This run uses the ASAP7 PDK with modified .lib files. The gates' delay, capacitance and power values were changed, so the results differ from those of the original ASAP7. The other PDK files (.lef, .gds, wire RC) are unchanged.

`config.mk`:
```
export PLATFORM = asap7
export DESIGN_NAME = divisor_seq_param
export DESIGN_NICKNAME = d
export VERILOG_FILES = /design/src/rtl/divisor_seq_param.sv
export SDC_FILE = /design/constraint.sdc
export NUM_CORES = 1
export LEC_CHECK = 0
export BUFFER_PORTS_ARGS = -buffer_cell BUFx4_ASAP7_75t_R
export CORE_ASPECT_RATIO = 1.75
export CORE_MARGIN = 1
export CORE_UTILIZATION = 55
export CORNER = WC
export DETAILED_ROUTE_END_ITERATION = 8
export GPL_TIMING_DRIVEN = 0
export PLACE_DENSITY = 0.8
export SYNTH_ARGS = -nofsm -noshare
export SYNTH_HDL_FRONTEND = slang
export SYNTH_SLANG_ARGS = --single-unit
export WC_NLDM_LIB_FILES = /design/modified/asap7sc7p5t_AO_RVT_SS_nldm_211120.lib /design/modified/asap7sc7p5t_INVBUF_RVT_SS_nldm_220122.lib /design/modified/asap7sc7p5t_OA_RVT_SS_nldm_211120.lib /design/modified/asap7sc7p5t_SIMPLE_RVT_SS_nldm_211120.lib /design/modified/asap7sc7p5t_SEQ_RVT_SS_nldm_220123.lib
```
`constraint.sdc`:
```
# times in ps, capacitances in fF
create_clock -name clk -period 1172 [get_ports clk]
set_clock_uncertainty 5 [all_clocks]
set_input_delay 117.2 -clock clk [delete_from_list [all_inputs] [get_ports clk]]
set_output_delay 117.2 -clock clk [all_outputs]
set_load 1 [all_outputs]
```
`src/rtl/divisor_seq_param.sv`:
```
// ---------------------------------------------------------------------------
// divisor_seq_param
//   Sequential restoring integer divider, signed or unsigned, retiring
//   BITS_PER_CYCLE quotient bits per clock.
//   Flow: IDLE -start-> LOAD -> ITER (SIZE/BITS_PER_CYCLE cycles) -> FIX -> DONE.
//   Results are registered in FIX and held in DONE until the next start.
//
// Parameters
//   SIZE            operand/result width (>= 4)
//   BITS_PER_CYCLE  quotient bits per ITER cycle: 1, 2 or 4, must divide SIZE
//
// Ports
//   clk, rst_n          clock (rising), async active-low reset
//   start               request, accepted only in IDLE or DONE
//   con_signo           1 = signed two's complement, 0 = unsigned
//   numerador           dividend
//   denominador         divisor
//   cociente, resto     quotient / remainder, valid while done
//   done                result valid (level)
//   busy                operation in flight (LOAD/ITER/FIX)
//   ovf                 signed min_neg / -1
//   div_cero            divisor was zero
//
// Build option
//   DIVISOR_DBZ_EN  detect a zero divisor in LOAD and short-cut to FIX;
//                   without it div_cero is tied low and a zero divisor
//                   runs the full restoring sequence.
// ---------------------------------------------------------------------------
module divisor_seq_param #(
  parameter int SIZE           = 32,
  parameter int BITS_PER_CYCLE = 1
) (
  input  logic            clk,
  input  logic            rst_n,
  input  logic            start,
  input  logic            con_signo,
  input  logic [SIZE-1:0] numerador,
  input  logic [SIZE-1:0] denominador,
  output logic [SIZE-1:0] cociente,
  output logic [SIZE-1:0] resto,
  output logic            done,
  output logic            busy,
  output logic            ovf,
  output logic            div_cero
);

  localparam int NITER = SIZE / BITS_PER_CYCLE;
  localparam int CW    = $clog2(NITER + 1);

  localparam logic [2:0] S_IDLE = 3'd0;
  localparam logic [2:0] S_LOAD = 3'd1;
  localparam logic [2:0] S_ITER = 3'd2;
  localparam logic [2:0] S_FIX  = 3'd3;
  localparam logic [2:0] S_DONE = 3'd4;

  generate
    if (SIZE < 4 || !(BITS_PER_CYCLE == 1 || BITS_PER_CYCLE == 2 || BITS_PER_CYCLE == 4) ||
        (SIZE % BITS_PER_CYCLE) != 0) begin : g_bad_cfg
      $error("divisor_seq_param: illegal SIZE / BITS_PER_CYCLE combination");
    end
  endgenerate

  logic [2:0]      state_q, state_d;
  logic            mode_q;
  logic [SIZE-1:0] num_q, den_q;     // raw operands captured on the accepting edge
  logic [SIZE-1:0] dmag_q;
  logic [SIZE-1:0] rem_q, rem_d;     // partial remainder, always < dmag between steps
  logic [SIZE-1:0] qd_q, qd_d;       // dividend shifts out MSB-first, quotient shifts in
  logic            qneg_q, rneg_q, ovf_pend_q;
  logic [CW-1:0]   cnt_q;
  logic [SIZE-1:0] coc_q, res_q;
  logic            done_q, busy_q, ovf_q;

  logic            accept, nneg, dneg, min_ovf;
  logic [SIZE-1:0] nmag, dmag;

  assign accept  = start && (state_q == S_IDLE || state_q == S_DONE);
  assign nneg    = mode_q & num_q[SIZE-1];
  assign dneg    = mode_q & den_q[SIZE-1];
  assign nmag    = nneg ? -num_q : num_q;
  assign dmag    = dneg ? -den_q : den_q;
  assign min_ovf = mode_q && (num_q == {1'b1, {(SIZE-1){1'b0}}}) && (den_q == '1);

`ifdef DIVISOR_DBZ_EN
  logic den_zero, dbz_pend_q, dbz_q;
  assign den_zero = (den_q == '0);
`endif

  // BITS_PER_CYCLE restoring steps chained combinationally. The shifted
  // remainder needs SIZE+1 bits; after a step it is back below dmag.
  always_comb begin
    logic [SIZE:0] sh, trial;
    rem_d = rem_q;
    qd_d  = qd_q;
    sh    = '0;
    trial = '0;
    for (int b = 0; b < BITS_PER_CYCLE; b++) begin
      sh    = {rem_d, qd_d[SIZE-1]};
      qd_d  = {qd_d[SIZE-2:0], 1'b0};
      trial = sh - {1'b0, dmag_q};
      if (!trial[SIZE]) begin
        rem_d   = trial[SIZE-1:0];
        qd_d[0] = 1'b1;
      end else begin
        rem_d   = sh[SIZE-1:0];
      end
    end
  end

  always_comb begin
    state_d = state_q;
    case (state_q)
      S_IDLE, S_DONE: if (start) state_d = S_LOAD;
      S_LOAD: begin
        state_d = S_ITER;
`ifdef DIVISOR_DBZ_EN
        if (den_zero) state_d = S_FIX;
`endif
      end
      S_ITER:  if (cnt_q == '0) state_d = S_FIX;
      S_FIX:   state_d = S_DONE;
      default: state_d = S_IDLE;
    endcase
  end

  always_ff @(posedge clk or negedge rst_n) begin
    if (!rst_n) begin
      state_q    <= S_IDLE;
      mode_q     <= 1'b0;
      num_q      <= '0;
      den_q      <= '0;
      dmag_q     <= '0;
      rem_q      <= '0;
      qd_q       <= '0;
      qneg_q     <= 1'b0;
      rneg_q     <= 1'b0;
      ovf_pend_q <= 1'b0;
      cnt_q      <= '0;
      coc_q      <= '0;
      res_q      <= '0;
      done_q     <= 1'b0;
      busy_q     <= 1'b0;
      ovf_q      <= 1'b0;
`ifdef DIVISOR_DBZ_EN
      dbz_pend_q <= 1'b0;
      dbz_q      <= 1'b0;
`endif
    end else begin
      state_q <= state_d;
      if (accept) begin
        mode_q <= con_signo;
        num_q  <= numerador;
        den_q  <= denominador;
        done_q <= 1'b0;
        ovf_q  <= 1'b0;
        busy_q <= 1'b1;
`ifdef DIVISOR_DBZ_EN
        dbz_q  <= 1'b0;
`endif
      end
      case (state_q)
        S_LOAD: begin
          qd_q       <= nmag;
          rem_q      <= '0;
          dmag_q     <= dmag;
          qneg_q     <= nneg ^ dneg;
          rneg_q     <= nneg;
          ovf_pend_q <= min_ovf;
          cnt_q      <= CW'(NITER - 1);
`ifdef DIVISOR_DBZ_EN
          dbz_pend_q <= den_zero;
`endif
        end
        S_ITER: begin
          qd_q  <= qd_d;
          rem_q <= rem_d;
          cnt_q <= cnt_q - 1'b1;
        end
        S_FIX: begin
          busy_q <= 1'b0;
          done_q <= 1'b1;
          // min_neg / -1 needs no special case: |q| = 2^(SIZE-1) negates to itself.
          coc_q  <= qneg_q ? -qd_q : qd_q;
          res_q  <= rneg_q ? -rem_q : rem_q;
          ovf_q  <= ovf_pend_q;
`ifdef DIVISOR_DBZ_EN
          if (dbz_pend_q) begin
            coc_q <= '1;
            res_q <= num_q;
            ovf_q <= 1'b0;
            dbz_q <= 1'b1;
          end
`endif
        end
        default: ;
      endcase
    end
  end

  assign cociente = coc_q;
  assign resto    = res_q;
  assign done     = done_q;
  assign busy     = busy_q;
  assign ovf      = ovf_q;
`ifdef DIVISOR_DBZ_EN
  assign div_cero = dbz_q;
`else
  assign div_cero = 1'b0;
`endif

endmodule

```
`asap7_excerpts/config.mk`:
```
# From asap7/config.mk (excerpt)
# A value set with ?= is a default, which the design's own settings replace.
export DONT_USE_CELLS          = *x1p*_ASAP7* *xp*_ASAP7*
export DONT_USE_CELLS          += SDF* ICG*
export IO_PLACER_H             ?= M4
export IO_PLACER_V             ?= M5
export MIN_ROUTING_LAYER       ?= M2
export MIN_CLK_ROUTING_LAYER   ?= M4
export MAX_ROUTING_LAYER       ?= M7
```
`asap7_excerpts/tech.lef`:
```
# From asap7/lef/asap7_tech_1x_201209.lef (excerpt)
LAYER M1
  TYPE ROUTING ;
  DIRECTION VERTICAL ;
  PITCH 0.036 ;
  WIDTH 0.018 ;
END M1
LAYER M2
  TYPE ROUTING ;
  DIRECTION HORIZONTAL ;
  WIDTH 0.018 ;
  PITCH 0.045 0.036 ;
END M2
LAYER M3
  TYPE ROUTING ;
  DIRECTION VERTICAL ;
  PITCH 0.036 ;
  WIDTH 0.018 ;
END M3
LAYER M4
  TYPE ROUTING ;
  DIRECTION HORIZONTAL ;
  PITCH 0.048 ;
  WIDTH 0.024 ;
END M4
LAYER M5
  TYPE ROUTING ;
  DIRECTION VERTICAL ;
  PITCH 0.048 ;
  WIDTH 0.024 ;
END M5
LAYER M6
  TYPE ROUTING ;
  DIRECTION HORIZONTAL ;
  PITCH 0.064 ;
  WIDTH 0.032 ;
END M6
LAYER M7
  TYPE ROUTING ;
  DIRECTION VERTICAL ;
  PITCH 0.064 ;
  WIDTH 0.032 ;
  TYPE ROUTING ;
  DIRECTION VERTICAL ;
END M7
# From asap7/lef/asap7sc7p5t_28_R_1x_220121a.lef (excerpt)
SITE asap7sc7p5t
  CLASS CORE ;
  SIZE 0.054 BY 0.270 ;
END asap7sc7p5t
```
`asap7_excerpts/setRC.tcl`:
```
# From asap7/setRC.tcl (excerpt)
# kohm/um and fF/um, for estimates until the routed wires are extracted.
set_layer_rc -layer M2 -resistance 4.62311E-02 -capacitance 1.84542E-01
set_layer_rc -layer M3 -resistance 3.63251E-02 -capacitance 1.53955E-01
set_layer_rc -layer M4 -resistance 2.03083E-02 -capacitance 1.89434E-01
set_layer_rc -layer M5 -resistance 1.93005E-02 -capacitance 1.71593E-01
set_layer_rc -layer M6 -resistance 1.18619E-02 -capacitance 1.76146E-01
set_layer_rc -layer M7 -resistance 1.25311E-02 -capacitance 1.47030E-01
set_wire_rc -signal -resistance 3.23151E-02 -capacitance 1.73323E-01
set_wire_rc -clock -resistance 5.13971E-02 -capacitance 1.44549E-01
```
`asap7_excerpts/modified/cells.lib`:
```
/* Modified .lib (not the original ASAP7 values) */
/* An excerpt, not the whole library; the values are the modified ones that the flow read. It holds,
   for a selection of cell families, the type with the most total area after synthesis of run 1.
   Some cells of the worst setup path after synthesis of run 1 are included. Delay tables are given
   for some arcs of that path, cut to the rows and columns near its slews and loads. Where several
   tables fit an arc's edges, the slowest sets its delay; tables that set no delay on this path are
   left out. The other tables are samples, cut to their first index points. All files have the units
   and conditions of the first. Other cells, attributes and tables are omitted. */
/* /design/modified/asap7sc7p5t_AO_RVT_SS_nldm_211120.lib (modified) */
library (asap7sc7p5t_AO_RVT_SS_nldm_211120) {
  delay_model : table_lookup;
  capacitive_load_unit (1,ff);
  leakage_power_unit : "1pW";
  time_unit : "1ps";
  voltage_unit : "1V";
  input_threshold_pct_fall : 50;
  input_threshold_pct_rise : 50;
  nom_voltage : 0.63;
  output_threshold_pct_fall : 50;
  output_threshold_pct_rise : 50;
  slew_lower_threshold_pct_fall : 10;
  slew_lower_threshold_pct_rise : 10;
  slew_upper_threshold_pct_fall : 90;
  slew_upper_threshold_pct_rise : 90;
  lu_table_template (delay_template_7x7_x1) {
    variable_1 : input_net_transition;
    variable_2 : total_output_net_capacitance;
  }
  power_lut_template (power_template_7x7_x1) {
    variable_1 : input_transition_time;
    variable_2 : total_output_net_capacitance;
  }
  cell (AO21x1_ASAP7_75t_R) {
    area : 0.08748;
    leakage_power () {
      value : 1276.46;
    }
    pin (Y) {
      direction : output;
      function : "(A1 * A2) + (B)";
      internal_power () {
        related_pin : "B";
        when : "(!A1 * !A2)";
        rise_power (power_template_7x7_x1) {
          index_1 ("5, 10, 20");
          index_2 ("0.72, 1.44");
          values ( \
            "0.0594485, 0.0613987", \
            "0.0577265, 0.0597522", \
            "0.0545604, 0.0563527" \
          );
        }
      }
    }
    pin (A1) {
      direction : input;
      capacitance : 0.473346;
    }
    pin (A2) {
      direction : input;
      capacitance : 0.485992;
    }
    pin (B) {
      direction : input;
      capacitance : 0.48681;
    }
  }
  cell (AOI211x1_ASAP7_75t_R) {
    area : 0.17496;
    pin (Y) {
      direction : output;
      function : "(!A1 * !B * !C) + (!A2 * !B * !C)";
      timing () {
        related_pin : "A1";
        timing_sense : negative_unate;
        timing_type : combinational;
        cell_rise (delay_template_7x7_x1) {
          index_1 ("40, 80, 160");
          index_2 ("0.72, 1.44");
          values ( \
            "33.4154, 42.5086", \
            "38.7172, 49.1956", \
            "44.5015, 57.3654" \
          );
        }
      }
    }
    pin (A1) {
      direction : input;
      capacitance : 0.699873;
    }
    pin (A2) {
      direction : input;
      capacitance : 0.775433;
    }
    pin (B) {
      direction : input;
      capacitance : 0.754507;
    }
    pin (C) {
      direction : input;
      capacitance : 0.832056;
    }
  }
}
/* /design/modified/asap7sc7p5t_INVBUF_RVT_SS_nldm_220122.lib (modified) */
library (asap7sc7p5t_INVBUF_RVT_SS_nldm_211120) {
  lu_table_template (delay_template_7x7_x1) {
    variable_1 : input_net_transition;
    variable_2 : total_output_net_capacitance;
  }
  cell (BUFx2_ASAP7_75t_R) {
    area : 0.0729;
    leakage_power () {
      value : 1188.12;
    }
    pin (Y) {
      direction : output;
      function : "A";
    }
    pin (A) {
      direction : input;
      capacitance : 0.643255;
    }
  }
  cell (BUFx4f_ASAP7_75t_R) {
    area : 0.11664;
    pin (Y) {
      direction : output;
      function : "A";
      timing () {
        related_pin : "A";
        timing_sense : positive_unate;
        timing_type : combinational;
        cell_rise (delay_template_7x7_x1) {
          index_1 ("10, 20, 40");
          index_2 ("2.88, 5.76, 11.52");
          values ( \
            "27.4751, 33.2529, 43.8873", \
            "31.635, 37.4014, 47.9425", \
            "38.9887, 44.7543, 55.2841" \
          );
        }
      }
    }
    pin (A) {
      direction : input;
      capacitance : 1.20474;
    }
  }
  cell (INVx1_ASAP7_75t_R) {
    area : 0.04374;
    leakage_power () {
      value : 445.51;
    }
    pin (Y) {
      direction : output;
      function : "!A";
      timing () {
        related_pin : "A";
        timing_sense : negative_unate;
        timing_type : combinational;
        cell_fall (delay_template_7x7_x1) {
          index_1 ("20, 40, 80, 160, 320");
          index_2 ("0.72, 1.44, 2.88, 5.76");
          values ( \
            "15.9856, 20.7158, 29.1104, 45.8632", \
            "21.5555, 28.2402, 38.309, 55.047", \
            "29.0695, 38.7059, 52.8334, 73.6128", \
            "39.3374, 52.6438, 72.1109, 101.607", \
            "52.6529, 71.3999, 98.752, 139.957" \
          );
        }
      }
    }
    pin (A) {
      direction : input;
      capacitance : 0.630855;
    }
  }
}
/* /design/modified/asap7sc7p5t_OA_RVT_SS_nldm_211120.lib (modified) */
library (asap7sc7p5t_OA_RVT_SS_nldm_211120) {
  lu_table_template (delay_template_7x7_x1) {
    variable_1 : input_net_transition;
    variable_2 : total_output_net_capacitance;
  }
  cell (OA21x2_ASAP7_75t_R) {
    area : 0.10206;
    leakage_power () {
      value : 1871.76;
    }
    pin (Y) {
      direction : output;
      function : "(A1 * B) + (A2 * B)";
      timing () {
        related_pin : "A1";
        timing_sense : positive_unate;
        timing_type : combinational;
        cell_fall (delay_template_7x7_x1) {
          index_1 ("20, 40");
          index_2 ("1.44, 2.88");
          values ( \
            "52.2529, 59.2056", \
            "58.4705, 65.3774" \
          );
        }
      }
    }
    pin (A1) {
      direction : input;
      capacitance : 0.579696;
    }
    pin (A2) {
      direction : input;
      capacitance : 0.613504;
    }
    pin (B) {
      direction : input;
      capacitance : 0.600717;
    }
  }
}
/* /design/modified/asap7sc7p5t_SIMPLE_RVT_SS_nldm_211120.lib (modified) */
library (asap7sc7p5t_SIMPLE_RVT_SS_nldm_211120) {
  lu_table_template (delay_template_7x7_x1) {
    variable_1 : input_net_transition;
    variable_2 : total_output_net_capacitance;
  }
  power_lut_template (power_template_7x7_x1) {
    variable_1 : input_transition_time;
    variable_2 : total_output_net_capacitance;
  }
  cell (AND2x2_ASAP7_75t_R) {
    area : 0.08748;
    leakage_power () {
      value : 2845.66;
    }
    pin (Y) {
      direction : output;
      function : "(A * B)";
      timing () {
        related_pin : "A";
        timing_sense : positive_unate;
        timing_type : combinational;
        cell_rise (delay_template_7x7_x1) {
          index_1 ("5, 10");
          index_2 ("1.44, 2.88");
          values ( \
            "41.3641, 49.6581", \
            "43.4486, 51.7385" \
          );
        }
      }
    }
    pin (A) {
      direction : input;
      capacitance : 0.635444;
    }
    pin (B) {
      direction : input;
      capacitance : 0.696351;
    }
  }
  cell (FAx1_ASAP7_75t_R) {
    area : 0.20412;
    pin (CON) {
      direction : output;
      function : "(!A * !B) + (!A * !CI) + (!B * !CI)";
      timing () {
        related_pin : "B";
        timing_sense : negative_unate;
        timing_type : combinational;
        when : "(!A * CI)";
        cell_rise (delay_template_7x7_x1) {
          index_1 ("20, 40, 80, 160");
          index_2 ("1.44, 2.88");
          values ( \
            "70.8512, 100.776", \
            "80.3187, 109.825", \
            "100.214, 129.655", \
            "129.395, 167.057" \
          );
        }
      }
    }
    pin (SN) {
      direction : output;
      function : "(A * B * !CI) + (A * !B * CI) + (!A * B * CI) + (!A * !B * !CI)";
    }
    pin (A) {
      direction : input;
      capacitance : 1.53009;
    }
    pin (B) {
      direction : input;
      capacitance : 1.67419;
    }
    pin (CI) {
      direction : input;
      capacitance : 1.27045;
    }
  }
  cell (MAJx2_ASAP7_75t_R) {
    area : 0.13122;
    leakage_power () {
      value : 1856.55;
    }
    pin (Y) {
      direction : output;
      function : "(A * B) + (A * C) + (B * C)";
    }
    pin (A) {
      direction : input;
      capacitance : 0.505851;
    }
    pin (B) {
      direction : input;
      capacitance : 0.952069;
    }
    pin (C) {
      direction : input;
      capacitance : 0.803185;
    }
  }
  cell (NAND3x1_ASAP7_75t_R) {
    area : 0.16038;
    leakage_power () {
      value : 1131.1;
    }
    pin (Y) {
      direction : output;
      function : "(!A) + (!B) + (!C)";
      timing () {
        related_pin : "A";
        timing_sense : negative_unate;
        timing_type : combinational;
        cell_rise (delay_template_7x7_x1) {
          index_1 ("5, 10");
          index_2 ("0.72, 1.44");
          values ( \
            "18.5579, 25.1733", \
            "20.4657, 26.9682" \
          );
        }
      }
    }
    pin (A) {
      direction : input;
      capacitance : 1.4102;
    }
    pin (B) {
      direction : input;
      capacitance : 1.3702;
    }
    pin (C) {
      direction : input;
      capacitance : 1.30956;
    }
  }
  cell (NOR2x1_ASAP7_75t_R) {
    area : 0.08748;
    leakage_power () {
      value : 1582.46;
    }
    pin (Y) {
      direction : output;
      function : "(!A * !B)";
      timing () {
        related_pin : "B";
        timing_sense : negative_unate;
        timing_type : combinational;
        cell_fall (delay_template_7x7_x1) {
          index_1 ("40, 80");
          index_2 ("0.72, 1.44");
          values ( \
            "35.634, 44.6369", \
            "48.2564, 60.9318" \
          );
        }
      }
    }
    pin (A) {
      direction : input;
      capacitance : 0.977813;
    }
    pin (B) {
      direction : input;
      capacitance : 0.99388;
    }
  }
  cell (OR3x1_ASAP7_75t_R) {
    area : 0.08748;
    leakage_power () {
      value : 1454.11;
    }
    pin (Y) {
      direction : output;
      function : "(A) + (B) + (C)";
    }
    pin (A) {
      direction : input;
      capacitance : 0.752375;
    }
    pin (B) {
      direction : input;
      capacitance : 0.699937;
    }
    pin (C) {
      direction : input;
      capacitance : 0.700651;
    }
  }
  cell (OR4x1_ASAP7_75t_R) {
    area : 0.10206;
    pin (Y) {
      direction : output;
      function : "(A) + (B) + (C) + (D)";
      timing () {
        related_pin : "D";
        timing_sense : positive_unate;
        timing_type : combinational;
        cell_fall (delay_template_7x7_x1) {
          index_1 ("10, 20, 40");
          index_2 ("1.44, 2.88, 5.76");
          values ( \
            "86.0545, 99.5861, 121.996", \
            "88.4707, 101.998, 124.403", \
            "92.7509, 106.268, 128.672" \
          );
        }
      }
    }
    pin (A) {
      direction : input;
      capacitance : 0.758964;
    }
    pin (B) {
      direction : input;
      capacitance : 0.698536;
    }
    pin (C) {
      direction : input;
      capacitance : 0.693019;
    }
    pin (D) {
      direction : input;
      capacitance : 0.719176;
    }
  }
  cell (TIEHIx1_ASAP7_75t_R) {
    area : 0.04374;
    leakage_power () {
      value : 1.16238;
    }
    pin (H) {
      direction : output;
      function : "1";
    }
  }
  cell (XNOR2x2_ASAP7_75t_R) {
    area : 0.16038;
    leakage_power () {
      value : 2558.37;
    }
    pin (Y) {
      direction : output;
      function : "(A * B) + (!A * !B)";
      internal_power () {
        related_pin : "B";
        when : "!A";
        rise_power (power_template_7x7_x1) {
          index_1 ("5, 10");
          index_2 ("1.44, 2.88");
          values ( \
            "0.227725, 0.230974", \
            "0.225641, 0.228822" \
          );
        }
      }
    }
    pin (A) {
      direction : input;
      capacitance : 0.902191;
    }
    pin (B) {
      direction : input;
      capacitance : 0.858791;
    }
  }
  cell (XOR2x2_ASAP7_75t_R) {
    area : 0.16038;
    pin (Y) {
      direction : output;
      function : "(A * !B) + (!A * B)";
      timing () {
        related_pin : "B";
        timing_sense : positive_unate;
        timing_type : combinational;
        when : "!A";
        cell_rise (delay_template_7x7_x1) {
          index_1 ("40, 80");
          index_2 ("2.88, 5.76");
          values ( \
            "72.9816, 88.6841", \
            "85.8008, 101.728" \
          );
        }
      }
    }
    pin (A) {
      direction : input;
      capacitance : 0.847255;
    }
    pin (B) {
      direction : input;
      capacitance : 0.901156;
    }
  }
}
/* /design/modified/asap7sc7p5t_SEQ_RVT_SS_nldm_220123.lib (modified) */
library (asap7sc7p5t_SEQ_RVT_SS_nldm_220123) {
  lu_table_template (delay_template_7x7) {
    variable_1 : input_net_transition;
    variable_2 : total_output_net_capacitance;
  }
  power_lut_template (passive_power_template_7x1) {
    variable_1 : input_transition_time;
  }
  cell (DFFASRHQNx1_ASAP7_75t_R) {
    area : 0.37908;
    leakage_power () {
      value : 3323.64;
    }
    pin (QN) {
      direction : output;
      function : "IQN";
      timing () {
        related_pin : "CLK";
        timing_sense : non_unate;
        timing_type : rising_edge;
        cell_rise (delay_template_7x7) {
          index_1 ("5, 10");
          index_2 ("0.72, 1.44, 2.88");
          values ( \
            "69.3782, 76.8585, 89.2624", \
            "71.0729, 78.5667, 90.967" \
          );
        }
      }
    }
    pin (CLK) {
      direction : input;
      capacitance : 0.529458;
      internal_power () {
        when : "(!D * !RESETN * !SETN * !QN)";
        rise_power (passive_power_template_7x1) {
          index_1 ("5, 10");
          values ( \
            "0.193164, 0.191733" \
          );
        }
      }
    }
    pin (D) {
      direction : input;
      capacitance : 0.643929;
    }
    pin (RESETN) {
      direction : input;
      capacitance : 0.858911;
    }
    pin (SETN) {
      direction : input;
      capacitance : 1.25222;
    }
    ff (IQN,IQNN) {
      clear : "!SETN";
      clocked_on : "CLK";
      next_state : "!D";
      preset : "!RESETN";
    }
  }
}
```
Results with the modified .lib:
* Word-level counts from Yosys, hierarchy flattened
Index checks and enable logic that the tools add are counted.
** Word-level totals
- Input port bits :: 68
- Word-level logic and storage cells :: 60
- Bits in registers :: 240
- Output and inout port bits :: 68
** Operators by class
- Bitwise logic cells :: 3
- Equality and inequality tests :: 8
- Reduce and logical (&&, ||, !) cells :: 10
- Muxes and demuxes :: 17
- Add/subtract/negate cells :: 6
** Operators by type and width (count)
- $mux W32 :: 5
- $neg A32 Y32 :: 4
- $pmux W32 S2 :: 2
- $eq A32 B32 Y1 const B :: 2
- $sub A33 B32 Y33 :: 1
- $pmux W3 S4 :: 1
- $pmux W6 S2 :: 1
- $eq A3 B2 Y1 const B :: 2
- $logic_not A6 Y1 :: 1
- $mux W1 :: 6
- $mux W3 :: 2
- $sub A6 B1 Y6 const B :: 1
- $ne A2 B2 Y1 const B :: 2
- $reduce_bool A2 Y1 :: 2
- $eq A3 B1 Y1 const B :: 1
- $eq A3 B3 Y1 const B :: 1
- $logic_and A1 B1 Y1 :: 3
- $logic_not A3 Y1 :: 1
- $and A1 B1 Y1 :: 2
- $reduce_and A2 Y1 :: 1
- $reduce_or A2 Y1 :: 1
- $logic_or A1 B1 Y1 :: 1
- $xor A1 B1 Y1 :: 1

* Depth between registers and ports, before layout
Gate-level depths: netlist of run 1.
- Depth in word-level cells :: 5
- Depth in mapped cells :: 15
- Gate-level depth less buffers :: 13

* Least setup slack after synthesis of run 1
OpenSTA, ideal clock, no wires.
- Path type :: register to register
- From :: register rem_q[0]
- To :: register rem_q[1]
- Data required time :: 1126.2 ps
- Library setup time :: 40.8 ps
- Arrival :: 952.0 ps
- Slack :: 174.3 ps
- Stages on the path, launching flop included :: 16
- Path buffers :: 3
- Period minus slack after synthesis :: 997.7 ps
- Cells stage by stage :: DFFASRHQNx1 > BUFx4f > INVx1 > FAx1 > INVx1 > OA211x2 > OA31x2 > OA21x2 > OR4x1 > AOI211x1 > XOR2x2 > BUFx2 > BUFx3 > NOR2x1 > AO21x1 > OAI22x1
** On the way
- Longest elaborated chain between the ends :: 3
** Ends and longest elaborated chain
- start: declaration :: line 67 : logic [SIZE-1:0] rem_q, rem_d;
- start signal: assignment :: line 176 : rem_q <= rem_d;
- $sub A33 B32 Y33 :: line 100 : trial = sh - {1'b0, dmag_q};
- $mux W32 (*) :: line 101 : if (!trial[SIZE]) begin
- $pmux W32 S2 (*) :: line 161 : case (state_q)
Mark *: on every way between the ends. The rest lies on a longest branch, timed or not.
A chain may end at the register's enable or synchronous reset.

* Final worst setup path of run 1
Same ends and word-level chain as after synthesis.

* The excerpt's cells in the synthesized netlist of run 1
** Instances and area
- DFFASRHQNx1 :: count 240, total area 90.979 um^2
- AO21x1 :: count 293, total area 25.632 um^2
- XNOR2x2 :: count 106, total area 17.000 um^2
- AND2x2 :: count 129, total area 11.285 um^2
- NOR2x1 :: count 113, total area 9.885 um^2
- XOR2x2 :: count 59, total area 9.462 um^2
- BUFx2 :: count 92, total area 6.707 um^2
- INVx1 :: count 134, total area 5.861 um^2
- OA21x2 :: count 44, total area 4.491 um^2
- OR3x1 :: count 39, total area 3.412 um^2
- NAND3x1 :: count 16, total area 2.566 um^2
- MAJx2 :: count 17, total area 2.231 um^2
- AOI211x1 :: count 10, total area 1.750 um^2
- OR4x1 :: count 10, total area 1.021 um^2
- BUFx4f :: count 2, total area 0.233 um^2
- FAx1 :: count 1, total area 0.204 um^2
- TIEHIx1 :: count 1, total area 0.044 um^2
- types not in the excerpt (33) :: count 316, total area 37.223 um^2
- all cells :: count 1622, total area 229.985 um^2

* Cell delays on the worst setup path before layout of run 1
OpenSTA, ideal clock, no wires.
** Launch
- Path type :: register to register
- Clock arrival at the launching flip-flop :: 0.0 ps
** Arcs
- DFFASRHQNx1 :: timing arc CLK->QN, transitions rise->rise, slew at the input 0.0 ps, fanout 1, output load 1.20 fF, arc delay 72.7 ps, output arrival 72.7 ps
- BUFx4f :: timing arc A->Y, transitions rise->rise, slew at the input 34.8 ps, fanout 9, output load 6.89 fF, arc delay 44.9 ps, output arrival 117.6 ps
- INVx1 :: timing arc A->Y, transitions rise->fall, slew at the input 33.7 ps, fanout 3, output load 2.97 fF, arc delay 35.9 ps, output arrival 153.6 ps
- FAx1 :: timing arc B->CON, transitions fall->rise, slew at the input 43.0 ps, fanout 3, output load 2.24 fF, arc delay 98.2 ps, output arrival 251.7 ps
- INVx1 :: timing arc A->Y, transitions rise->fall, slew at the input 153.3 ps, fanout 1, output load 0.41 fF, arc delay 32.8 ps, output arrival 284.5 ps
- OA211x2 :: timing arc B->Y, transitions fall->fall, slew at the input 40.0 ps, fanout 2, output load 2.33 fF, arc delay 89.6 ps, output arrival 374.2 ps
- OA31x2 :: timing arc A3->Y, transitions fall->fall, slew at the input 38.2 ps, fanout 3, output load 2.14 fF, arc delay 62.3 ps, output arrival 436.5 ps
- OA21x2 :: timing arc A1->Y, transitions fall->fall, slew at the input 31.4 ps, fanout 1, output load 0.72 fF, arc delay 52.3 ps, output arrival 488.9 ps
- OR4x1 :: timing arc D->Y, transitions fall->fall, slew at the input 19.0 ps, fanout 4, output load 2.64 fF, arc delay 99.5 ps, output arrival 588.4 ps
- AOI211x1 :: timing arc A1->Y, transitions fall->rise, slew at the input 56.0 ps, fanout 1, output load 0.90 fF, arc delay 38.0 ps, output arrival 626.3 ps
- XOR2x2 :: timing arc B->Y, transitions rise->rise, slew at the input 48.5 ps, fanout 4, output load 2.94 fF, arc delay 76.1 ps, output arrival 702.4 ps
- BUFx2 :: timing arc A->Y, transitions rise->rise, slew at the input 46.4 ps, fanout 10, output load 6.43 fF, arc delay 61.1 ps, output arrival 763.5 ps
- BUFx3 :: timing arc A->Y, transitions rise->rise, slew at the input 56.5 ps, fanout 10, output load 11.54 fF, arc delay 67.3 ps, output arrival 830.7 ps
- NOR2x1 :: timing arc B->Y, transitions rise->fall, slew at the input 66.9 ps, fanout 1, output load 0.49 fF, arc delay 40.4 ps, output arrival 871.1 ps
- AO21x1 :: timing arc B->Y, transitions fall->fall, slew at the input 40.8 ps, fanout 1, output load 1.01 fF, arc delay 52.0 ps, output arrival 923.2 ps
- OAI22x1 :: timing arc B1->Y, transitions fall->rise, slew at the input 24.9 ps, fanout 1, output load 0.64 fF, arc delay 28.8 ps, output arrival 952.0 ps
** End of the path
- Arrival :: 952.0 ps
- Data required time :: 1126.2 ps
- Slack :: 174.3 ps

Results with the modified .lib:
==> metrics.csv, run 1 <==
metric;value;unit
ANT nets after route;0;
Final Power;1.25;mW
M2 wire length;1.58;mm
synth warn;1;
post-DR vias/cell;7.33;
Power Density;4670;nW/um^2
sequential share of the synthesized area;0.396;
static leakage;2310;nW
Clock Latency Late Sink;141;ps
Worst EP required;1272;ps
Pint;0.665;mW
H-tree levels;1;
I/O pin cnt;136;
GRT Util Overall;0.118;
endpoints failing setup;0;
die area;507;sq um
vias in the first global route;14900;
hold crit path type;in -> async;
minimum clock period;1131;ps
FILL cells;2158;
f_max;884;MHz
RSZ-0062 raised after global routing;no;
Mapped Cells;1622;
ys async rst share;1.00;
M3 wire len;2.82;mm
fraction of layout cells with a size suffix above 1;0.333;
placed cell count;2196;
Sink Count;240;
most common cell after layout, fill and taps aside;AO21x1;
sw power;0.579;mW
synth-to-layout area growth;16.1;%
Slew headroom;0.368;
final std cells w/o fill;2219;
drc violations;0;
Die Ht;29.1;um
post-CTS sizing;0;
Critical Path Source Type;register;
first-pass GRT wire length;7.73;mm
n_diodes;0;
Crit path top cell by count;INVx1;
via count;16300;
Critical Path Fanout Max;10;
CP Buf/Inv Count;5;
GRT Residual Overflow;0;
Post-CTS Setup Inserts;0;
Setup TNS;0;ps
slowest CP cell;OR4x1;
Worst-Margin Slew;202;ps
fin. max-slew vios;0;
Worst setup EP type;register;
CTS tree;built;
wire length on M4;466;um
clk slew on worst S/H paths;31;ps
Fin. Hold Viols;0;
die width;17.5;um
I/O Buffers;134;
num rows;99;
Initial DRT Pass Iterations;4;
largest cells by area after synthesis;DFFASRHQNx1, AO21x1, XNOR2x2;
max-cap viol count;0;
clock share of power;0.115;
syn avg cell area;0.142;sq um
Syn Std Cell Area;230;sq um
share of the synthesized area in the top cell type;0.396;
CTS Buf Count;13;
Initial DRC Count;376;
ordered cell list for the critical path;BUFx4f -> INVx1 -> FAx1 -> INVx1 -> OA211x2 -> OA31x2 -> OA21x2 -> OR4x1 -> AOI211x1 -> XOR2x2 -> BUFx2 -> BUFx3 -> NOR2x1 -> AO21x1 -> OAI22x1;
Worst Path Class, Setup;reg -> reg;
flop-to-flop setup slack;41;ps
VDD IR max;0.00179;V
combinational power share;0.581;
Routed WL per cell;2.26;um
Root Driver;BUFx8;
fin util;0.649;
footprint of the multi-input gates;125;sq um
# hold bufs at CTS;1;
final period utilization;0.965;
Unique masters post-synth;50;
CP delay by family, top;compound AO/OA/AOI/OAI gates;
status;complete, no violations;
global placer's final weighted congestion;0.664;
final net count;2083;
clock buffer depth;3;
largest net degree at the start of global routing;78;
final wirelength;5.00;mm
most frequent cells in the layout;AO21x1, DFFASRHQNx1, TIEHIx1, INVx1, BUFx4;
sequential power share;0.304;
number of synthesized register bits;240;
worst stage delay on the critical path;116;ps
top_reg_cell synth;DFFASRHQNx1;
arrival time worst endpoint;1231;ps
Post-DP HPWL;4.02;mm
Initial Util;0.559;
FF/Latch Area;91.0;sq um
sw frac;0.465;
Placeable Area;411;sq um
post-synthesis cell type with the largest combined area;DFFASRHQNx1;
[sequential cells by signal, summed over array words and instances, names as in the netlist]
register,cells
busy,1
cnt_q,6
cociente,32
den_q,32
dmag_q,32
done,1
mode_q,1
num_q,32
ovf,1
ovf_pend_q,1
qd_q,32
qneg_q,1
rem_q,32
resto,32
rneg_q,1
state_q,3
[power by group through the flow]
stage / Sequential [mW] / Clock, mW / Combinational, mW
6_report: 0.379 / 0.143 / 0.724
5_1_grt: 0.385 / 0.149 / 0.755
4_1_cts: 0.378 / 0.144 / 0.720
3_5_place_dp: 0.382 / 0 / 0.717
3_3_place_gp: 0.380 / 0 / 0.706
2_1_floorplan: 0.363 / 0 / 0.584
[Yosys cell counts (22+ instances only)]
library cell / n
AO21x1: 293
DFFASRHQNx1: 240
INVx1: 134
AND2x2: 129
NOR2x1: 113
XNOR2x2: 106
BUFx2: 92
AND3x1: 70
XOR2x2: 59
OA21x2: 44
OR3x1: 39
OAI21x1: 31
OAI22x1: 26
NAND2x1: 25
AO22x1: 22
AO32x1: 22
[worst register-to-register path: stages, from the launching register on]
cell	delay [ps]
DFFASRHQNx1	83
BUFx4f	49
INVx1	43
FAx1	116
INVx1	37
OA211x2	94
OA31x2	68
OA21x2	56
OR4x1	116
AOI211x1	48
XOR2x2	85
BUFx2	75
BUFx3	85
NOR2x1	51
AO21x1	55
OAI22x1	31
[logic make-up (layout without fill, tap and decap cells)]
group                    Yosys count  in the layout  share of synthesized area
buffers and inverters            237            397                     0.0596
AO/OA/AOI/OAI                    495            495                      0.223
flip-flops                       240            240                      0.396
adder cells (fa/ha/maj)           18             18                     0.0106
other                              2            241                   0.000380
AND/OR/NAND/NOR                  463            463                      0.195
XOR/XNOR                         167            167                      0.117
[layer usage]
layer / vias up / share of wire / global-route usage
M1: 6088 / - / -
M2: 9084 / 0.32 / 0.243
M3: 981 / 0.56 / 0.280
M4: 109 / 0.093 / 0.0223
M5: 4 / 0.025 / 0.0231
M6: 2 / 0.0010 / 0
M7: - / 0.0012 / 0.00122
[per-stage QoR]
step | hold slack [ps] | instance area [sq um] | setup WS [ps]
after detailed placement | 82.2 | 261 | 53.2
after global placement | 81.4 | 260 | 63.4
after floorplan | 78.3 | 240 | 174
after CTS | 6.49 | 267 | 49.9
after global routing | 1.36 | 267 | 21.1
final | 5.29 | 267 | 41.0
[path summary, 6_finish.rpt]
check / start / endpoint / depth (start not counted)
min in group clk: numerador[27] / num_q[27] / 2
worst min register to register: done / done / 1
worst min-delay path: rst_n / cociente[10] / 2
max in group asynchronous: rst_n / den_q[11] / 3
worst max-delay path: rem_q[0] / rem_q[1] / 15
worst max register to register: rem_q[0] / rem_q[1] / 15
[area by class of cell]
cell class                 instances  share of cell area
timing repair buffer             138              0.0570
buffer                           103              0.0294
multi-input combinational       1143               0.469
sequential                       240               0.341
tie                              241              0.0395
inverter                         134              0.0220
tap                              198              0.0216
clock inverter                     4             0.00284
clock buffer                      18              0.0177
(Power assumes the default switching activity.)
==> inputs of run 2 (changes only) <==
- BUFFER_PORTS_ARGS: -buffer_cell BUFx4_ASAP7_75t_R -> -buffer_cell BUFx3_ASAP7_75t_R
Results with the modified .lib:
==> metrics.csv, run 2 (synthesis gave the netlist of run 1 again) <==
metric;value;unit
Slew headroom;0.359;
CTS tree;built;
drc violations;0;
Root Driver;BUFx8;
clock buffer depth;3;
Worst EP required;1273;ps
I/O Buffers;134;
GRT Residual Overflow;0;
status;complete, no violations;
fin. max-slew vios;0;
Critical Path Source Type;register;
r2r worst-path depth;15;
Post-DP HPWL;4.01;mm
minimum clock period;1126;ps
arrival time worst endpoint;1227;ps
Setup TNS;0;ps
first-pass GRT wire length;7.76;mm
GRT Util Overall;0.118;
global placer's final weighted congestion;0.659;
footprint of the multi-input gates;125;sq um
f_max;888;MHz
Setup crit end;rem_q[1];
H-tree levels;1;
endpoints failing setup;0;
Initial DRC Count;371;
clk slew on worst S/H paths;31;ps
synth-to-layout area growth;15.1;%
Placeable Area;411;sq um
Crit Reg-Reg Startpoint;rem_q[0];
Die Ht;29.1;um
R2R Path End;rem_q[1];
FF/Latch Area;91.0;sq um
Routed WL per cell;2.24;um
num rows;99;
RSZ-0062 raised after global routing;no;
Initial Util;0.559;
Power Density;4670;nW/um^2
Initial DRT Pass Iterations;4;
max-cap viol count;0;
most common cell after layout, fill and taps aside;AO21x1;
largest net degree at the start of global routing;76;
VDD IR max;0.00178;V
Worst-Margin Slew;205;ps
I/O pin cnt;136;
Post-CTS Setup Inserts;0;
n_diodes;0;
Sink Count;240;
Fin. Hold Viols;0;
hold crit path type;in -> async;
final period utilization;0.961;
via count;16200;
CTS Buf Count;13;
dpl cell area;259;sq um
most frequent cells in the layout;AO21x1, DFFASRHQNx1, TIEHIx1, BUFx3, INVx1;
Worst Path Class, Setup;reg -> reg;
Worst setup EP type;register;
Critical Path Fanout Max;10;
ANT nets after route;0;
final net count;2083;
Clock Latency Late Sink;143;ps
final wirelength;4.97;mm
die width;17.5;um
die area;507;sq um
Critical Path Source;rem_q[0];
flop-to-flop setup slack;46;ps
FILL cells;2226;
fin area;265;sq um
vias in the first global route;15100;
fraction of layout cells with a size suffix above 1;0.333;
post-DR vias/cell;7.29;
static leakage;2280;nW
## run 2: final cells by class
type,count,area share
Multi-Input combinational cell,1143,0.473
Buffer,103,0.0296
Tap cell,198,0.0218
Inverter,134,0.0221
Timing Repair Buffer,138,0.0502
Clock buffer,17,0.0167
Sequential cell,240,0.344
Clock inverter,5,0.00330
Tie cell,241,0.0398
## run 2: what timing repair did
| action | in CTS | in global routing |
|---|---|---|
| hold buffers | 1 | 0 |
| gates resized for setup | 0 | 0 |
| endpoints found under the hold margin | 48 | 0 |
## run 2: worst max-delay path, stage by stage (launching register included)
cell and delay, ps:
DFFASRHQNx1 84, BUFx4f 49, INVx1 43, FAx1 111, INVx1 38, OA211x2 93
OA31x2 69, OA21x2 56, OR4x1 116, AOI211x1 44, XOR2x2 82, BUFx2 74
BUFx3 85, NOR2x1 51, AO21x1 56, OAI22x1 31
## run 2: metrics by stage
stage | hold slack, ps | worst slack, ps | power [mW] | util | std cells
4_1_cts | 4.47 | 52.8 | 1.23 | 0.644 | 2219
2_1_floorplan | 78.3 | 174 | 0.947 | - | 1861
6_report | 5.47 | 46.0 | 1.24 | 0.644 | 2219
3_5_place_dp | 82.8 | 57.2 | 1.09 | 0.631 | 2196
5_1_grt | 0.410 | 11.8 | 1.28 | 0.644 | 2219
3_3_place_gp | 81.7 | 64.1 | 1.08 | 0.627 | 2193
## run 2: per-layer routing
metal  track usage  wire length (um)
M2           0.245              1600
M3           0.281              2790
M4          0.0206               448
M5          0.0227               126
M6               0                 0
M7        0.000998                 4
## run 2: how the worst min path moves through the flow
stage | end | start | depth (start not counted)
after detailed placement | done | done | 1
final | cociente[10] | rst_n | 2
after global placement | done | done | 1
after CTS | num_q[7] | numerador[7] | 2
after floorplan | done | done | 1
after global routing | num_q[7] | numerador[7] | 2
## run 2: power breakdown
part	switching (mW)	total [mW]	leakage [nW]	internal [mW]
Clock	0.0748	0.141	64.3	0.0658
Sequential	0.113	0.379	443	0.266
Combinational	0.392	0.716	1770	0.323
==> inputs of run 3 (changes only) <==
- CTS_BUF_LIST: unset -> BUFx8_ASAP7_75t_R
- SLEW_MARGIN: unset -> 20
- clock period: 1172 -> 1270 ps (I/O delays scaled with it)
Results with the modified .lib:
==> metrics.csv, run 3 (synthesis gave the netlist of run 1 again) <==
metric;value;unit
status;complete, no violations;
M2 wire length;1.62;mm
post-DR vias/cell;7.27;
Worst Path Class, Setup;reg -> reg;
fin area;266;sq um
M3 wire len;2.73;mm
Worst-Margin Slew;195;ps
Placement Setup Slack;156;ps
fin util;0.646;
I/O Buffers;134;
global placer's final weighted congestion;0.659;
Setup TNS;0;ps
Initial DRC Count;381;
fraction of layout cells with a size suffix above 1;0.338;
most common cell after layout, fill and taps aside;AO21x1;
f_max;887;MHz
CTS tree;built;
# hold bufs at CTS;1;
Routed WL per cell;2.22;um
FILL cells;2206;
Post-CTS Setup Inserts;0;
max-cap viol count;0;
post-CTS sizing;0;
Clock Latency Late Sink;140;ps
static leakage;2280;nW
Sink Count;240;
I/O pin cnt;136;
final period utilization;0.888;
Initial Util;0.559;
worst setup margin;142;ps
Post-DP HPWL;4.02;mm
flop-to-flop setup slack;142;ps
die area;507;sq um
Pint;0.605;mW
clock buffer depth;3;
sw frac;0.467;
Worst setup EP type;register;
via count;16300;
dpl cell area;260;sq um
arrival time worst endpoint;1229;ps
die width;17.5;um
placed cell count;2197;
Fin. Hold Viols;0;
Setup crit end;rem_q[1];
hold crit path type;in -> async;
n_diodes;0;
wire length on M4;455;um
r2r worst-path depth;15;
num rows;99;
Initial DRT Pass Iterations;5;
Power Density;4290;nW/um^2
GRT Util Overall;0.118;
Critical Path Fanout Max;10;
minimum clock period;1128;ps
ANT nets after route;0;
Final Power;1.14;mW
RSZ-0062 raised after global routing;no;
largest net degree at the start of global routing;60;
H-tree levels;1;
vias in the first global route;15200;
Die Ht;29.1;um
Slew headroom;0.390;
fin. max-slew vios;0;
clock share of power;0.114;
VDD IR max;0.00150;V
endpoints failing setup;0;
final std cells w/o fill;2238;
first-pass GRT wire length;7.74;mm
synth-to-layout area growth;15.5;%
drc violations;0;
Critical Path Source Type;register;
CTS Buf Count;24;
R2R Path End;rem_q[1];
Crit Reg-Reg Startpoint;rem_q[0];
Worst EP required;1371;ps
Placeable Area;411;sq um
sw power;0.532;mW
clk slew on worst S/H paths;30;ps
sequential power share;0.307;
final wirelength;4.97;mm
hold slack;15.3;ps
Critical Path Source;rem_q[0];
Root Driver;BUFx8;
final net count;2095;
combinational power share;0.579;
most frequent cells in the layout;AO21x1, DFFASRHQNx1, TIEHIx1, BUFx3, INVx1;
GRT Residual Overflow;0;
[run 3: how the worst min path moves through the flow]
stage,from,to,cells past startpoint
after floorplan,done,done,1
after global placement,done,done,1
after detailed placement,done,done,1
after CTS,rst_n,cociente[10],2
after global routing,rst_n,cociente[10],2
final,rst_n,cociente[10],2
[run 3: critical path, stage by stage, from the launching register on]
cell	delay [ps]
DFFASRHQNx1	83
BUFx4f	50
INVx1	44
FAx1	111
INVx1	39
OA211x2	95
OA31x2	68
OA21x2	56
OR4x1	113
AOI211x1	45
XOR2x2	82
BUFx2	74
BUFx3	85
NOR2x1	51
AO21x1	56
OAI22x1	31
[run 3: power groups by stage]
stage                     combinational [mW]  clock, mW  sequential, mW
after floorplan                        0.539          0           0.335
after global placement                 0.646          0           0.351
after detailed placement               0.656          0           0.352
after CTS                              0.658      0.132           0.349
after global routing                   0.690      0.137           0.356
final                                  0.660      0.130           0.349
[run 3: area by class of cell]
type                       count  area [sq um]  share of cell area
sequential                   240          91.0               0.343
multi-input combinational   1143           125               0.471
tap                          198          5.77              0.0217
buffer                       103          7.84              0.0295
clock inverter                12         0.744             0.00280
inverter                     134          5.86              0.0221
tie                          241          10.5              0.0397
timing repair buffer         139          13.7              0.0517
clock buffer                  28          4.90              0.0184
[run 3: metal layers]
| layer | vias up | part of all wire | track usage |
|---|---|---|---|
| M1 | 6120 | - | - |
| M2 | 9031 | 0.33 | 0.246 |
| M3 | 998 | 0.55 | 0.273 |
| M4 | 120 | 0.092 | 0.0221 |
| M5 | 0 | 0.034 | 0.0289 |
| M6 | 0 | 0 | 0 |
| M7 | - | 0 | 0 |
